### src/rtl/chip8_pkg.sv
// Shared types and constants for the CHIP-8 register-to-register instruction sequencer.
// Also holds the opcode decoder that maps an instruction word to its register access path.
package chip8_pkg;

  localparam int unsigned REG_COUNT = 16;
  localparam int unsigned DATA_W    = 8;
  localparam int unsigned ADDR_W    = 4;
  localparam int unsigned OPCODE_W  = 16;

  localparam logic [ADDR_W-1:0] FLAG_REG   = 4'hF;
  localparam logic [3:0]        OP_LD_IMM  = 4'h6;
  localparam logic [3:0]        OP_ADD_IMM = 4'h7;
  localparam logic [3:0]        OP_ALU     = 4'h8;

  typedef enum logic [2:0] {
    ST_IDLE,
    ST_READ_X,
    ST_READ_Y,
    ST_WRITE_X,
    ST_WRITE_F
  } seq_state_e;

  // Values 0-7 and E match the 8XYN subfunction nibble; ADD_NF is the flagless 7XNN add.
  typedef enum logic [3:0] {
    ALU_MOV    = 4'h0,
    ALU_OR     = 4'h1,
    ALU_AND    = 4'h2,
    ALU_XOR    = 4'h3,
    ALU_ADD    = 4'h4,
    ALU_SUB    = 4'h5,
    ALU_SHR    = 4'h6,
    ALU_SUBN   = 4'h7,
    ALU_ADD_NF = 4'h8,
    ALU_SHL    = 4'hE
  } alu_fn_e;

  typedef struct packed {
    logic              valid;
    logic              rd_x;
    logic              rd_y;
    logic              use_imm;
    alu_fn_e           fn;
    logic [ADDR_W-1:0] x;
    logic [ADDR_W-1:0] y;
    logic [DATA_W-1:0] nn;
  } op_dec_t;

  function automatic op_dec_t decode_op(input logic [OPCODE_W-1:0] op);
    op_dec_t d;
    d.valid   = 1'b0;
    d.rd_x    = 1'b0;
    d.rd_y    = 1'b0;
    d.use_imm = 1'b0;
    d.fn      = ALU_MOV;
    d.x       = op[11:8];
    d.y       = op[7:4];
    d.nn      = op[7:0];
    case (op[15:12])
      OP_LD_IMM: begin
        d.valid   = 1'b1;
        d.use_imm = 1'b1;
      end
      OP_ADD_IMM: begin
        d.valid   = 1'b1;
        d.rd_x    = 1'b1;
        d.use_imm = 1'b1;
        d.fn      = ALU_ADD_NF;
      end
      OP_ALU: begin
        case (op[3:0])
          4'h0: begin
            d.valid = 1'b1;
            d.rd_y  = 1'b1;
          end
          4'h1, 4'h2, 4'h3, 4'h4, 4'h5, 4'h7: begin
            d.valid = 1'b1;
            d.rd_x  = 1'b1;
            d.rd_y  = 1'b1;
            d.fn    = alu_fn_e'(op[3:0]);
          end
          4'h6, 4'hE: begin
            d.valid = 1'b1;
            d.rd_x  = 1'b1;
            d.fn    = alu_fn_e'(op[3:0]);
          end
          default: d.valid = 1'b0;
        endcase
      end
      default: d.valid = 1'b0;
    endcase
    return d;
  endfunction

endpackage

### src/rtl/alu_op_sequencer_if.sv
// Control-unit handshake plus register-file port of the ALU op sequencer.
interface alu_op_sequencer_if;
  logic                                start;
  logic [chip8_pkg::OPCODE_W-1:0]      opcode;
  logic                                busy;
  logic                                done;
  logic                                illegal;
  logic [chip8_pkg::ADDR_W-1:0]        reg_address;
  logic                                reg_write;
  logic [chip8_pkg::DATA_W-1:0]        reg_write_data;
  logic [chip8_pkg::DATA_W-1:0]        reg_data;

  modport slave (
    input  start, opcode, reg_data,
    output busy, done, illegal, reg_address, reg_write, reg_write_data
  );

  modport master (
    output start, opcode, reg_data,
    input  busy, done, illegal, reg_address, reg_write, reg_write_data
  );
endinterface

### src/rtl/alu_op_sequencer_alu8.sv
// Combinational 8-bit ALU for the CHIP-8 8XYN family plus the flagless 7XNN add.
module alu8
  import chip8_pkg::*;
(
  input  logic [DATA_W-1:0] i_a,
  input  logic [DATA_W-1:0] i_b,
  input  alu_fn_e           i_subfn,
  output logic [DATA_W-1:0] o_result,
  output logic              o_flag,
  output logic              o_writes_flag
);

  logic [DATA_W:0] w_sum;
  logic [DATA_W:0] w_diff_ab;
  logic [DATA_W:0] w_diff_ba;

  // Ninth bit of a difference is the borrow, so no borrow means minuend >= subtrahend.
  assign w_sum     = {1'b0, i_a} + {1'b0, i_b};
  assign w_diff_ab = {1'b0, i_a} - {1'b0, i_b};
  assign w_diff_ba = {1'b0, i_b} - {1'b0, i_a};

  always_comb begin
    o_result      = '0;
    o_flag        = 1'b0;
    o_writes_flag = 1'b0;
    case (i_subfn)
      ALU_MOV:    o_result = i_b;
      ALU_OR:     o_result = i_a | i_b;
      ALU_AND:    o_result = i_a & i_b;
      ALU_XOR:    o_result = i_a ^ i_b;
      ALU_ADD_NF: o_result = w_sum[DATA_W-1:0];
      ALU_ADD: begin
        o_result      = w_sum[DATA_W-1:0];
        o_flag        = w_sum[DATA_W];
        o_writes_flag = 1'b1;
      end
      ALU_SUB: begin
        o_result      = w_diff_ab[DATA_W-1:0];
        o_flag        = ~w_diff_ab[DATA_W];
        o_writes_flag = 1'b1;
      end
      ALU_SUBN: begin
        o_result      = w_diff_ba[DATA_W-1:0];
        o_flag        = ~w_diff_ba[DATA_W];
        o_writes_flag = 1'b1;
      end
      ALU_SHR: begin
        o_result      = {1'b0, i_a[DATA_W-1:1]};
        o_flag        = i_a[0];
        o_writes_flag = 1'b1;
      end
      ALU_SHL: begin
        o_result      = {i_a[DATA_W-2:0], 1'b0};
        o_flag        = i_a[DATA_W-1];
        o_writes_flag = 1'b1;
      end
      default: o_result = '0;
    endcase
  end

endmodule

### src/rtl/alu_op_sequencer.sv
// Multi-cycle executor for CHIP-8 6XNN, 7XNN and 8XYN instructions; sole master of the
// 16x8 register file while busy. All register-file outputs are registered from state + latches.
module alu_op_sequencer
  import chip8_pkg::*;
(
  input  logic               clk,
  input  logic               rst,
  alu_op_sequencer_if.slave  bus
);

  seq_state_e        r_state;
  logic [ADDR_W-1:0] r_x;
  logic [ADDR_W-1:0] r_y;
  logic [DATA_W-1:0] r_nn;
  alu_fn_e           r_fn;
  logic              r_rd_y;
  logic              r_use_imm;
  logic [DATA_W-1:0] r_vx;
  logic [DATA_W-1:0] r_vy;

  logic              r_busy;
  logic              r_done;
  logic              r_illegal;
  logic [ADDR_W-1:0] r_reg_address;
  logic              r_reg_write;
  logic [DATA_W-1:0] r_reg_write_data;

  op_dec_t           w_dec;
  logic [DATA_W-1:0] w_a;
  logic [DATA_W-1:0] w_b;
  logic [DATA_W-1:0] w_result;
  logic              w_flag;
  logic              w_writes_flag;

  assign w_dec = decode_op(bus.opcode);

  // Operand being captured this cycle feeds the ALU directly so WRITE_X data is ready on entry.
  assign w_a = (r_state == ST_READ_X) ? bus.reg_data : r_vx;
  assign w_b = r_use_imm ? r_nn : ((r_state == ST_READ_Y) ? bus.reg_data : r_vy);

  alu8 u_alu (
    .i_a           (w_a),
    .i_b           (w_b),
    .i_subfn       (r_fn),
    .o_result      (w_result),
    .o_flag        (w_flag),
    .o_writes_flag (w_writes_flag)
  );

  always_ff @(posedge clk or posedge rst) begin
    if (rst) begin
      r_state          <= ST_IDLE;
      r_x              <= '0;
      r_y              <= '0;
      r_nn             <= '0;
      r_fn             <= ALU_MOV;
      r_rd_y           <= 1'b0;
      r_use_imm        <= 1'b0;
      r_vx             <= '0;
      r_vy             <= '0;
      r_busy           <= 1'b0;
      r_done           <= 1'b0;
      r_illegal        <= 1'b0;
      r_reg_address    <= '0;
      r_reg_write      <= 1'b0;
      r_reg_write_data <= '0;
    end else begin
      r_done    <= 1'b0;
      r_illegal <= 1'b0;
      case (r_state)
        ST_IDLE: begin
          r_reg_address    <= '0;
          r_reg_write      <= 1'b0;
          r_reg_write_data <= '0;
          r_busy           <= 1'b0;
          if (bus.start) begin
            r_x       <= w_dec.x;
            r_y       <= w_dec.y;
            r_nn      <= w_dec.nn;
            r_fn      <= w_dec.fn;
            r_rd_y    <= w_dec.rd_y;
            r_use_imm <= w_dec.use_imm;
            if (!w_dec.valid) begin
              r_done    <= 1'b1;
              r_illegal <= 1'b1;
            end else if (w_dec.rd_x) begin
              r_state       <= ST_READ_X;
              r_busy        <= 1'b1;
              r_reg_address <= w_dec.x;
            end else if (w_dec.rd_y) begin
              r_state       <= ST_READ_Y;
              r_busy        <= 1'b1;
              r_reg_address <= w_dec.y;
            end else begin
              // 6XNN: immediate goes straight to the write state.
              r_state          <= ST_WRITE_X;
              r_busy           <= 1'b1;
              r_reg_address    <= w_dec.x;
              r_reg_write      <= 1'b1;
              r_reg_write_data <= w_dec.nn;
            end
          end
        end
        ST_READ_X: begin
          r_vx <= bus.reg_data;
          if (r_rd_y) begin
            r_state       <= ST_READ_Y;
            r_reg_address <= r_y;
          end else begin
            r_state          <= ST_WRITE_X;
            r_reg_address    <= r_x;
            r_reg_write      <= 1'b1;
            r_reg_write_data <= w_result;
          end
        end
        ST_READ_Y: begin
          r_vy             <= bus.reg_data;
          r_state          <= ST_WRITE_X;
          r_reg_address    <= r_x;
          r_reg_write      <= 1'b1;
          r_reg_write_data <= w_result;
        end
        ST_WRITE_X: begin
          if (w_writes_flag) begin
            r_state          <= ST_WRITE_F;
            r_reg_address    <= FLAG_REG;
            r_reg_write      <= 1'b1;
            r_reg_write_data <= DATA_W'(w_flag);
          end else begin
            r_state          <= ST_IDLE;
            r_busy           <= 1'b0;
            r_done           <= 1'b1;
            r_reg_address    <= '0;
            r_reg_write      <= 1'b0;
            r_reg_write_data <= '0;
          end
        end
        ST_WRITE_F: begin
          r_state          <= ST_IDLE;
          r_busy           <= 1'b0;
          r_done           <= 1'b1;
          r_reg_address    <= '0;
          r_reg_write      <= 1'b0;
          r_reg_write_data <= '0;
        end
        default: begin
          r_state          <= ST_IDLE;
          r_busy           <= 1'b0;
          r_reg_address    <= '0;
          r_reg_write      <= 1'b0;
          r_reg_write_data <= '0;
        end
      endcase
    end
  end

  assign bus.busy           = r_busy;
  assign bus.done           = r_done;
  assign bus.illegal        = r_illegal;
  assign bus.reg_address    = r_reg_address;
  assign bus.reg_write      = r_reg_write;
  assign bus.reg_write_data = r_reg_write_data;

endmodule

### src/flat_wrapper.sv
// flat-port wrapper written by rule: the top's interface ports become plain ports
module alu_op_sequencer_flat import chip8_pkg::*;
  (clk, rst, bus_start, bus_opcode, bus_reg_data, bus_busy, bus_done, bus_illegal, bus_reg_address, bus_reg_write, bus_reg_write_data);
  alu_op_sequencer_if bus_i ();
  input  logic clk;
  input  logic rst;
  input wire logic [$bits(bus_i.start)-1:0] bus_start;
  input wire logic [$bits(bus_i.opcode)-1:0] bus_opcode;
  input wire logic [$bits(bus_i.reg_data)-1:0] bus_reg_data;
  output wire logic [$bits(bus_i.busy)-1:0] bus_busy;
  output wire logic [$bits(bus_i.done)-1:0] bus_done;
  output wire logic [$bits(bus_i.illegal)-1:0] bus_illegal;
  output wire logic [$bits(bus_i.reg_address)-1:0] bus_reg_address;
  output wire logic [$bits(bus_i.reg_write)-1:0] bus_reg_write;
  output wire logic [$bits(bus_i.reg_write_data)-1:0] bus_reg_write_data;
  assign bus_i.start = bus_start;
  assign bus_i.opcode = bus_opcode;
  assign bus_i.reg_data = bus_reg_data;
  assign bus_busy = bus_i.busy;
  assign bus_done = bus_i.done;
  assign bus_illegal = bus_i.illegal;
  assign bus_reg_address = bus_i.reg_address;
  assign bus_reg_write = bus_i.reg_write;
  assign bus_reg_write_data = bus_i.reg_write_data;
  alu_op_sequencer u_core (.clk(clk), .rst(rst), .bus(bus_i));
endmodule
### config.mk
export PLATFORM = asap7
export DESIGN_NAME = alu_op_sequencer_flat
export DESIGN_NICKNAME = d
export VERILOG_FILES = /design/src/rtl/chip8_pkg.sv /design/src/rtl/alu_op_sequencer_if.sv /design/src/rtl/alu_op_sequencer_alu8.sv /design/src/rtl/alu_op_sequencer.sv /design/src/flat_wrapper.sv
export SDC_FILE = /design/constraint.sdc
export NUM_CORES = 1
export LEC_CHECK = 0
export ABC_AREA = 1
export BUFFER_PORTS_ARGS = -buffer_cell BUFx2_ASAP7_75t_R
export CAP_MARGIN = 20
export CORE_UTILIZATION = 25
export CORNER = BC
export CTS_BUF_LIST = BUFx4_ASAP7_75t_R BUFx8_ASAP7_75t_R
export DETAILED_ROUTE_END_ITERATION = 10
export PLACE_DENSITY_LB_ADDON = 0.1
export SLEW_MARGIN = 10
export SYNTH_ARGS = -nofsm -noshare
export SYNTH_HDL_FRONTEND = slang
export SYNTH_SLANG_ARGS = --single-unit
### constraint.sdc
# times in ps, capacitances in fF
create_clock -name clk -period 460 [get_ports clk]
set_input_delay 92 -clock clk [delete_from_list [all_inputs] [get_ports clk]]
set_output_delay 92 -clock clk [all_outputs]
set_load 0.5 [all_outputs]
==> results by group, run 1 <==
Clocking
  – CTS tree: built
  – CTS Sinks: 53
  – Worst-Skew Late Latency: 47 ps
  – PostCTS Resize Cnt: 0
  – Worst-path clk slew: 24 ps
  – Setup Fix Bufs, Post-CTS: 0
  – Num CTS Buffers: 5
  – CTS hold repair buffers: 0
  – CTS root buf: BUFx4
  – Clock buffer depth: 2
  – Htree depth: 2

Floorplan
  – FP Rows: 63
  – Starting Density: 25.5%
  – Num ports: 43
  – Die Y: 19.3 microns
  – Core Area: 293 sq um
  – Die Span X: 19.3 microns
  – Die area: 372 sq um

Routing
  – M2 wire length: 930 microns
  – Wire length per cell: 2.48 microns
  – M4 WL post-DR: 106 microns
  – Vias/cell: 6.78
  – Drc violations: 0
  – DRT antenna net count: 0
  – Drt total wl: 2110 microns
  – M3 wire length: 1050 microns
  – Initial drt markers: 66
  – DR vias: 5,769
  – DRT Pass-1 Iters: 3

Timing
  – Final slew viol count: 0
  – Unrepaired setup endpoints after global routing: false
  – # setup viols final: 0
  – Final hold violation count: 0
  – Min Tclk post-route: 400 ps
  – Slew HR: 55.6%
  – Setup skew after layout: 3.38 ps
  – Least-Margin Pin Slew: 142 ps
  – Fmax: 2500 MHz
  – Setup TNS: 0 ps
  – Final period util: 87.1%

Worst setup path
  – Cell class contributing the biggest share of worst-path delay: simple AND/OR/NAND/NOR gates
  – CP required: 495 ps
  – Max incr delay on CP: 67 ps
  – Crit path DAT: 435 ps
  – CP Launch Type: flop
  – Critical path endpoint category: flop
  – Cell mode on critical path: NAND2x1
  – Crit path kind: flop to flop
  – Critical-path cell list: NAND2x2 -> NOR2x2 -> NAND2x1 -> AOI21x1 -> NOR2x1 -> NAND2x1 -> INVx1 -> FAx1 -> NAND2x1 -> AO21x1 -> XOR2x2 -> NAND2x1 -> NAND2x1 -> OAI21x1 -> AOI21x1
  – CP bufs+invs: 1
  – Crit path max-delay cell type: DFFASRHQNx1
  – Worst-path fanout max: 14

Synth
  – Synth Warn #: 1
  – Main synth FF type: DFFASRHQNx1
  – Post-synthesis cell type count: 39
  – FFs w/ async S/R, synth: 100%
  – Flops & latches, synth: 53
  – Area of the mapped netlist: 74.8 sq um
  – Seq/Total Area, Yosys: 26.9%
  – Post-Syn Area per Cell: 0.117 sq um
  – Cells after Synth: 638

Global route
  – Gr ovfl total: 0
  – First-pass GRT wire length: 3150 microns
  – Largest net degree at the start of global routing: 54
  – GRT Util Overall: 7.00%
  – Number of global-route vias before repair: 5,229

Placement
  – I/O Buffers: 42
  – Post-DP HPWL: 1750 microns
  – Routability cong.: 0.565

Cells and area
  – Fraction of layout cells with a size suffix above 1: 17.9%
  – Area Overhead vs Synth: 11.6%
  – Layout fillers: 1,391
  – Ant diodes: 0
  – Nets: 754
  – FF/Latch Area: 20.1 sq um
  – Multi-input gate area: 47.9 sq um

Worst hold path
  – Min-delay worst type: flop to flop

Job
  – Max-cap viol count: 0

Outcome
  – Status: finished, final reports clean
## logic make-up (layout without fill, tap and decap cells)
group / count (synthesis) / in the layout / synth area share [%]
buffers and inverters: 134 / 169 / 8.99
AOI/OAI and AO/OA: 205 / 205 / 31.0
DFF: 53 / 53 / 26.9
and+or+nand+nor: 230 / 230 / 29.8
other: 1 / 53 / 0.0585
xor gates and xnor gates: 10 / 10 / 2.15
adders and majority gates: 5 / 5 / 1.17
## placed cells by master, fill, tap and decap left out, types with 4 or more instances in the layout
| cell | Yosys | layout |
|---|---|---|
| AND2x2 | 22 | 22 |
| AND3x1 | 30 | 30 |
| AO21x1 | 41 | 41 |
| AO32x1 | 8 | 8 |
| AOI211x1 | 4 | 4 |
| AOI21x1 | 62 | 62 |
| AOI22x1 | 4 | 4 |
| BUFx2 | 13 | 42 |
| BUFx4 | 1 | 5 |
| DFFASRHQNx1 | 53 | 53 |
| INVx1 | 110 | 110 |
| NAND2x1 | 68 | 68 |
| NAND2x2 | 10 | 10 |
| NAND3x1 | 4 | 4 |
| NOR2x1 | 67 | 67 |
| NOR2x2 | 6 | 6 |
| NOR3x1 | 11 | 11 |
| OA211x2 | 5 | 5 |
| OA21x2 | 14 | 14 |
| OAI21x1 | 58 | 58 |
| OR4x1 | 8 | 8 |
| TIEHIx1 | 1 | 53 |
| XOR2x2 | 10 | 10 |
## synthesized netlist by cell type, types with 3 or more instances
master	count	area, sq um
AO22x1	3	0.394
NOR2x1	67	5.86
FAx1	3	0.612
OR4x1	8	0.816
AO32x1	8	0.933
BUFx2	13	0.948
NAND3x1	4	0.642
NAND2x2	10	1.46
AO21x1	41	3.59
AND2x2	22	1.92
OAI21x1	58	6.77
NOR2x2	6	0.875
XOR2x2	10	1.60
NOR3x1	11	1.76
INVx3	3	0.219
AND3x1	30	2.62
INVx1	110	4.81
AOI211x1	4	0.700
NAND2x1	68	5.95
DFFASRHQNx1	53	20.1
AOI21x1	62	7.23
OA21x2	14	1.43
OA211x2	5	0.583
AOI22x1	4	0.583
## registers in the layout, indices dropped and copies added, names as in the netlist
name and flops:
u_core.r_vy 8, u_core.bus.illegal 1, u_core.r_nn 8, u_core.r_state 3, u_core.r_rd_y 1, u_core.bus.done 1, u_core.bus.busy 1, u_core.bus.reg_write 1
u_core.bus.reg_address 4, u_core.r_x 4, u_core.r_use_imm 1, u_core.r_vx 8, u_core.r_fn 4, u_core.bus.reg_write_data 8
## final timing paths
| kind | slack [ps] | end | start | depth (start not counted) |
|---|---|---|---|---|
| worst max-delay path | 60 | u_core.bus.reg_write_data[4] | u_core.r_state[0] | 15 |
| worst min-delay path | 38 | u_core.bus.busy | u_core.bus.busy | 1 |
| worst max register to register | 60 | u_core.bus.reg_write_data[4] | u_core.r_state[0] | 15 |
| worst min register to register | 38 | u_core.bus.busy | u_core.bus.busy | 1 |
| max in group asynchronous | 346 | u_core.bus.reg_write_data[6] | rst | 3 |
| min in group asynchronous | 72 | u_core.bus.reg_address[2] | rst | 3 |
## stage by stage
stage / setup slack (ps) / hold slack, ps / std cells / cell area [sq um] / util (%)
2_1_floorplan: 125 / 37.1 / 690 / 77.0 / -
3_3_place_gp: 69.1 / 38.5 / 843 / 82.5 / 28.2
3_5_place_dp: 64.9 / 38.3 / 843 / 82.5 / 28.2
4_1_cts: 59.5 / 38.6 / 851 / 83.4 / 28.5
5_1_grt: 41.9 / 39.7 / 851 / 83.4 / 28.5
6_report: 59.5 / 38.3 / 851 / 83.4 / 28.5
## layout make-up
cell class | instances | area share [%]
sequential | 53 | 24.1
tap | 126 | 4.40
clock inverter | 2 | 0.245
clock buffer | 6 | 0.821
tie | 53 | 2.78
timing repair buffer | 45 | 3.98
multi-input combinational | 450 | 57.4
inverter | 116 | 6.27
## metal layers
| layer | share of wire [%] | GRT usage, % |
|---|---|---|
| M7 | 0 | 0 |
| M5 | 0.95 | 0.857 |
| M3 | 50 | 14.4 |
| M2 | 44 | 17.0 |
| M6 | 0 | 0 |
| M4 | 5.0 | 1.57 |
Power of run 1 is not shown: default switching activity piles up to over one toggle a cycle in this logic, so the estimate is an artifact.
==> run 2: changes to the inputs <==
--- a/config.mk
+++ b/config.mk
@@ -8,9 +8,11 @@
 export ABC_AREA = 1
 export BUFFER_PORTS_ARGS = -buffer_cell BUFx2_ASAP7_75t_R
 export CAP_MARGIN = 20
+export CELL_PAD_IN_SITES_DETAIL_PLACEMENT = 0
+export CELL_PAD_IN_SITES_GLOBAL_PLACEMENT = 1
 export CORE_UTILIZATION = 25
 export CORNER = BC
-export CTS_BUF_LIST = BUFx4_ASAP7_75t_R BUFx8_ASAP7_75t_R
+export CTS_BUF_LIST = BUFx2_ASAP7_75t_R BUFx4_ASAP7_75t_R BUFx8_ASAP7_75t_R
 export DETAILED_ROUTE_END_ITERATION = 10
 export PLACE_DENSITY_LB_ADDON = 0.1
 export SLEW_MARGIN = 10
==> run 2 against run 1 <==
  * Die area unchanged
  * Sequential cell count is the same
  * Clock skew rose by 0.21 ps
  * Final cell count is the same
  * Count of clock-buffer cells in the layout is 1 lower
  * First-iteration DRC count is 1.5% higher
  * Maximum frequency down 0.82%
  * Via count is 0.78% lower
  * Critical path depth stayed put
  * Wire length is 0.14% higher
  * Setup slack lost 3.3 ps
  * Worst hold slack better by 0.37 ps
  * Critical endpoint unchanged
  * Highest routed layer unchanged
==> results by group, run 2 (synthesis results as in run 1) <==
Clocking
  – CTS root buf: BUFx4 (unchanged)
  – Worst-Skew Late Latency: 48 ps (was 47 ps)
  – Worst-path clk slew: 26 ps (was 24 ps)
  – Setup Fix Bufs, Post-CTS: 0 (unchanged)
  – CTS Sinks: 53 (unchanged)
  – PostCTS Resize Cnt: 0 (unchanged)
  – Num CTS Buffers: 5 (unchanged)
  – CTS hold repair buffers: 0 (unchanged)
  – Htree depth: 2 (unchanged)
  – CTS tree: built (unchanged)
  – Clock buffer depth: 2 (unchanged)

Timing
  – Final period util: 87.8% (was 87.1%)
  – Final hold violation count: 0 (unchanged)
  – Unrepaired setup endpoints after global routing: false (unchanged)
  – Fmax: 2480 MHz (was 2500 MHz)
  – Slew HR: 58.5% (was 55.6%)
  – Final slew viol count: 0 (unchanged)
  – Min Tclk post-route: 404 ps (was 400 ps)
  – # setup viols final: 0 (unchanged)
  – Least-Margin Pin Slew: 133 ps (was 142 ps)
  – Setup TNS: 0 ps (unchanged)
  – Setup skew after layout: 3.58 ps (was 3.38 ps)

Routing
  – Drc violations: 0 (unchanged)
  – Vias/cell: 6.73 (was 6.78)
  – DRT Pass-1 Iters: 3 (unchanged)
  – Wire length per cell: 2.48 microns (about the same)
  – Initial drt markers: 67 (was 66)
  – Drt total wl: 2110 microns (about the same)
  – DRT antenna net count: 0 (unchanged)
  – DR vias: 5,724 (was 5,769)

Floorplan
  – FP Rows: 63 (unchanged)
  – Core Area: 293 sq um (unchanged)
  – Die area: 372 sq um (unchanged)
  – Die Y: 19.3 microns (unchanged)
  – Starting Density: 25.5% (unchanged)
  – Num ports: 43 (unchanged)
  – Die Span X: 19.3 microns (unchanged)

Cells and area
  – Most common cell after layout, fill and taps aside: INVx1 (unchanged)
  – Ant diodes: 0 (unchanged)
  – Most frequent cells in the layout: INVx1, NAND2x1, NOR2x1, AOI21x1, OAI21x1 (unchanged)
  – Area Overhead vs Synth: 11.7% (was 11.6%)
  – Layout fillers: 1,440 (was 1,391)
  – Post-layout util: 28.5% (about the same)
  – Fraction of layout cells with a size suffix above 1: 17.9% (unchanged)
  – Nets: 754 (unchanged)

Worst setup path
  – Cell class contributing the biggest share of worst-path delay: simple AND/OR/NAND/NOR gates (unchanged)
  – Crit path DAT: 438 ps (was 435 ps)
  – Cell mode on critical path: NAND2x1 (unchanged)
  – Worst-path fanout max: 14 (unchanged)
  – CP required: 494 ps (was 495 ps)
  – CP Launch Type: flop (unchanged)
  – Crit path kind: flop to flop (unchanged)
  – Max incr delay on CP: 67 ps (about the same)
  – Critical path endpoint category: flop (unchanged)
  – Crit path max-delay cell type: DFFASRHQNx1 (unchanged)
  – CP bufs+invs: 1 (unchanged)
  – Critical-path cell list: NAND2x2 -> NOR2x2 -> NAND2x1 -> AOI21x1 -> NOR2x1 -> NAND2x1 -> INVx1 -> FAx1 -> NAND2x1 -> AO21x1 -> XOR2x2 -> NAND2x1 -> NAND2x1 -> OAI21x1 -> AOI21x1 (unchanged)

Placement
  – Routability cong.: 0.548 (was 0.565)
  – Post-DP HPWL: 1760 microns (was 1750 microns)
  – I/O Buffers: 42 (unchanged)

Global route
  – First-pass GRT wire length: 3150 microns (about the same)
  – Number of global-route vias before repair: 5,314 (was 5,229)
  – Gr ovfl total: 0 (unchanged)
  – GRT Util Overall: 7.02% (was 7.00%)
  – Largest net degree at the start of global routing: 54 (unchanged)

Worst hold path
  – Min-delay worst type: flop to flop (unchanged)

Job
  – Max-cap viol count: 0 (unchanged)

Outcome
  – Status: finished, final reports clean (unchanged)
==> run 2: cell count changes in the layout (fill, tap and decap cells not counted) <==
cell / delta
CKINVDCx5p33: +1
INVx3: +1
BUFx8: -1
INVx2: +1
INVx5: -2
==> run 2: path summary, 6_finish.rpt <==
check                                       start                      endpoint  slack (ps)  cells after the start
worst max-delay path            u_core.r_state[0]  u_core.bus.reg_write_data[4]          56                     15
worst min-delay path              u_core.bus.busy               u_core.bus.busy          39                      1
worst max register to register  u_core.r_state[0]  u_core.bus.reg_write_data[4]          56                     15
worst min register to register    u_core.bus.busy               u_core.bus.busy          39                      1
max in group asynchronous                     rst  u_core.bus.reg_write_data[7]         349                      3
min in group asynchronous                     rst                 u_core.r_x[1]          76                      3
==> run 2: stage by stage <==
| stage | instance area (sq um) | std cells | hold slack [ps] | setup WS, ps |
|---|---|---|---|---|
| floorplan | 77.0 | 690 | 37.1 | 125 |
| global placement | 82.5 | 843 | 38.4 | 69.6 |
| detailed placement | 82.5 | 843 | 38.4 | 62.9 |
| CTS | 83.5 | 851 | 38.7 | 58.5 |
| global route | 83.5 | 851 | 39.9 | 40.1 |
| finish | 83.5 | 851 | 38.7 | 56.2 |
==> run 2: area by class of cell <==
| class | instances | area, sq um | share of cell area [%] |
|---|---|---|---|
| Multi-Input combinational cell | 450 | 47.9 | 57.4 |
| Sequential cell | 53 | 20.1 | 24.1 |
| Inverter | 116 | 5.23 | 6.27 |
| Tap cell | 126 | 3.67 | 4.40 |
| Timing Repair Buffer | 45 | 3.32 | 3.98 |
| Tie cell | 53 | 2.32 | 2.78 |
| Clock buffer | 5 | 0.510 | 0.611 |
| Clock inverter | 3 | 0.452 | 0.541 |
==> run 2: per-layer routing <==
layer,wire length [microns],track usage (%)
M4,88,1.48
M6,0,0
M2,914,16.4
M7,0,0
M5,28,0.912
M3,1080,15.0
Power of run 2 is left out for the same reason.
==> run 3: changes to the inputs <==
--- a/config.mk
+++ b/config.mk
@@ -10,6 +10,7 @@
 export CAP_MARGIN = 20
 export CELL_PAD_IN_SITES_DETAIL_PLACEMENT = 0
 export CELL_PAD_IN_SITES_GLOBAL_PLACEMENT = 1
+export CORE_ASPECT_RATIO = 1.25
 export CORE_UTILIZATION = 25
 export CORNER = BC
 export CTS_BUF_LIST = BUFx2_ASAP7_75t_R BUFx4_ASAP7_75t_R BUFx8_ASAP7_75t_R
==> run 3 against run 2 <==
  * First-iteration DRC count rose by 93%
  * Maximum frequency rose by 1.1%
  * Cell area rose by 0.66%
  * Utilization barely moved
  * Die area rose by 0.12%
  * Sequential share of layout area fell by 0.16 points
==> results by group, run 3 (synthesis results as in run 1) <==
Cells and area
  – Area Overhead vs Synth: 12.4% (was 11.7%)
  – Ant diodes: 0 (unchanged)
  – Nets: 755 (was 754)
  – Most common cell after layout, fill and taps aside: INVx1 (unchanged)
  – Most frequent cells in the layout: INVx1, NAND2x1, NOR2x1, AOI21x1, OAI21x1 (unchanged)
  – Fraction of layout cells with a size suffix above 1: 18.0% (was 17.9%)

Floorplan
  – FP Rows: 71 (was 63)
  – Core Area: 295 sq um (was 293 sq um)
  – Die Span X: 17.5 microns (was 19.3 microns)
  – Num ports: 43 (unchanged)
  – Die area: 373 sq um (was 372 sq um)
  – Starting Density: 25.3% (was 25.5%)
  – Die Y: 21.3 microns (was 19.3 microns)

Worst setup path
  – Critical-path cell list: NAND2x2 -> NOR2x2 -> NAND2x1 -> AOI21x1 -> NOR2x1 -> NAND2x1 -> INVx1 -> FAx1 -> NAND2x1 -> AO21x1 -> XOR2x2 -> NAND2x1 -> NAND2x1 -> OAI21x1 -> AOI21x1 (unchanged)
  – Cell class contributing the biggest share of worst-path delay: simple AND/OR/NAND/NOR gates (unchanged)
  – Crit path max-delay cell type: DFFASRHQNx1 (unchanged)
  – Critical path endpoint category: flop (unchanged)
  – Worst-path fanout max: 14 (unchanged)
  – Crit path kind: flop to flop (unchanged)
  – Max incr delay on CP: 66 ps (was 67 ps)
  – Cell mode on critical path: NAND2x1 (unchanged)
  – CP Launch Type: flop (unchanged)
  – Crit path DAT: 436 ps (was 438 ps)
  – CP bufs+invs: 1 (unchanged)
  – CP required: 497 ps (was 494 ps)

Clocking
  – CTS Sinks: 53 (unchanged)
  – CTS hold repair buffers: 0 (unchanged)
  – Num CTS Buffers: 5 (unchanged)
  – Worst-path clk slew: 25 ps (was 26 ps)
  – Clock buffer depth: 2 (unchanged)
  – CTS tree: built (unchanged)
  – Setup Fix Bufs, Post-CTS: 0 (unchanged)
  – CTS root buf: BUFx4 (unchanged)
  – Htree depth: 2 (unchanged)
  – Worst-Skew Late Latency: 47 ps (was 48 ps)
  – PostCTS Resize Cnt: 0 (unchanged)

Global route
  – Largest net degree at the start of global routing: 28 (was 54)
  – Gr ovfl total: 0 (unchanged)
  – First-pass GRT wire length: 3290 microns (was 3150 microns)
  – GRT Util Overall: 7.33% (was 7.02%)
  – Number of global-route vias before repair: 5,405 (was 5,314)

Timing
  – Final hold violation count: 0 (unchanged)
  – Setup TNS: 0 ps (unchanged)
  – Worst setup margin: 60.8 ps (was 56.2 ps)
  – Min Tclk post-route: 399 ps (was 404 ps)
  – Final period util: 86.8% (was 87.8%)
  – # setup viols final: 0 (unchanged)
  – Fmax: 2500 MHz (was 2480 MHz)
  – Slew HR: 45.8% (was 58.5%)
  – Final slew viol count: 0 (unchanged)
  – Unrepaired setup endpoints after global routing: false (unchanged)
  – Setup skew after layout: 3.51 ps (was 3.58 ps)
  – Least-Margin Pin Slew: 173 ps (was 133 ps)

Placement
  – Post-DP HPWL: 1850 microns (was 1760 microns)
  – Place WS: 63.5 ps (was 62.9 ps)
  – I/O Buffers: 42 (unchanged)
  – Routability cong.: 0.587 (was 0.548)

Routing
  – Wire length per cell: 2.53 microns (was 2.48 microns)
  – DRT antenna net count: 0 (unchanged)
  – DRT Pass-1 Iters: 4 (was 3)
  – DR vias: 5,723 (was 5,724)
  – Vias/cell: 6.59 (was 6.73)
  – Initial drt markers: 129 (was 67)
  – Drt total wl: 2200 microns (was 2110 microns)
  – Drc violations: 0 (unchanged)

Worst hold path
  – Min-delay worst type: flop to flop (unchanged)

Job
  – Max-cap viol count: 0 (unchanged)

Outcome
  – Status: finished, final reports clean (unchanged)
[run 3: stage by stage]
| stage | area, sq um | hold WS [ps] | instances | util (%) |
|---|---|---|---|---|
| floorplan | 77.0 | 37.1 | 690 | - |
| global placement | 83.1 | 38.6 | 860 | 28.2 |
| detailed placement | 83.1 | 38.4 | 860 | 28.2 |
| CTS | 84.1 | 38.6 | 868 | 28.5 |
| global route | 84.1 | 39.6 | 868 | 28.5 |
| finish | 84.1 | 38.5 | 868 | 28.5 |
[run 3: final timing paths]
path / startpoint / to / slack, ps / cells after the start
min: u_core.bus.busy / u_core.bus.busy / 39 / 1
max reg2reg: u_core.r_state[0] / u_core.bus.reg_write_data[4] / 61 / 15
max in group asynchronous: rst / u_core.bus.reg_write_data[0] / 286 / 3
max: u_core.r_state[0] / u_core.bus.reg_write_data[4] / 61 / 15
min in group asynchronous: rst / u_core.r_x[1] / 85 / 2
min reg2reg: u_core.bus.busy / u_core.bus.busy / 39 / 1
[run 3: area by class of cell]
type | instances | area, sq um
clock buffer | 5 | 0.510
clock inverter | 3 | 0.452
fill | 1436 | 211
inverter | 116 | 5.23
multi-input combinational | 450 | 47.9
sequential | 53 | 20.1
tap | 142 | 4.14
tie | 53 | 2.32
timing repair buffer | 46 | 3.41
[run 3: layer usage]
layer	wire length [microns]	track usage [%]	up-vias
M4	74	1.22	39
M2	819	15.0	3298
M1	-	-	2207
M5	48	1.65	0
M6	0	0	0
M3	1250	17.2	179
M7	0	0	-
Power of run 3 is left out for the same reason.
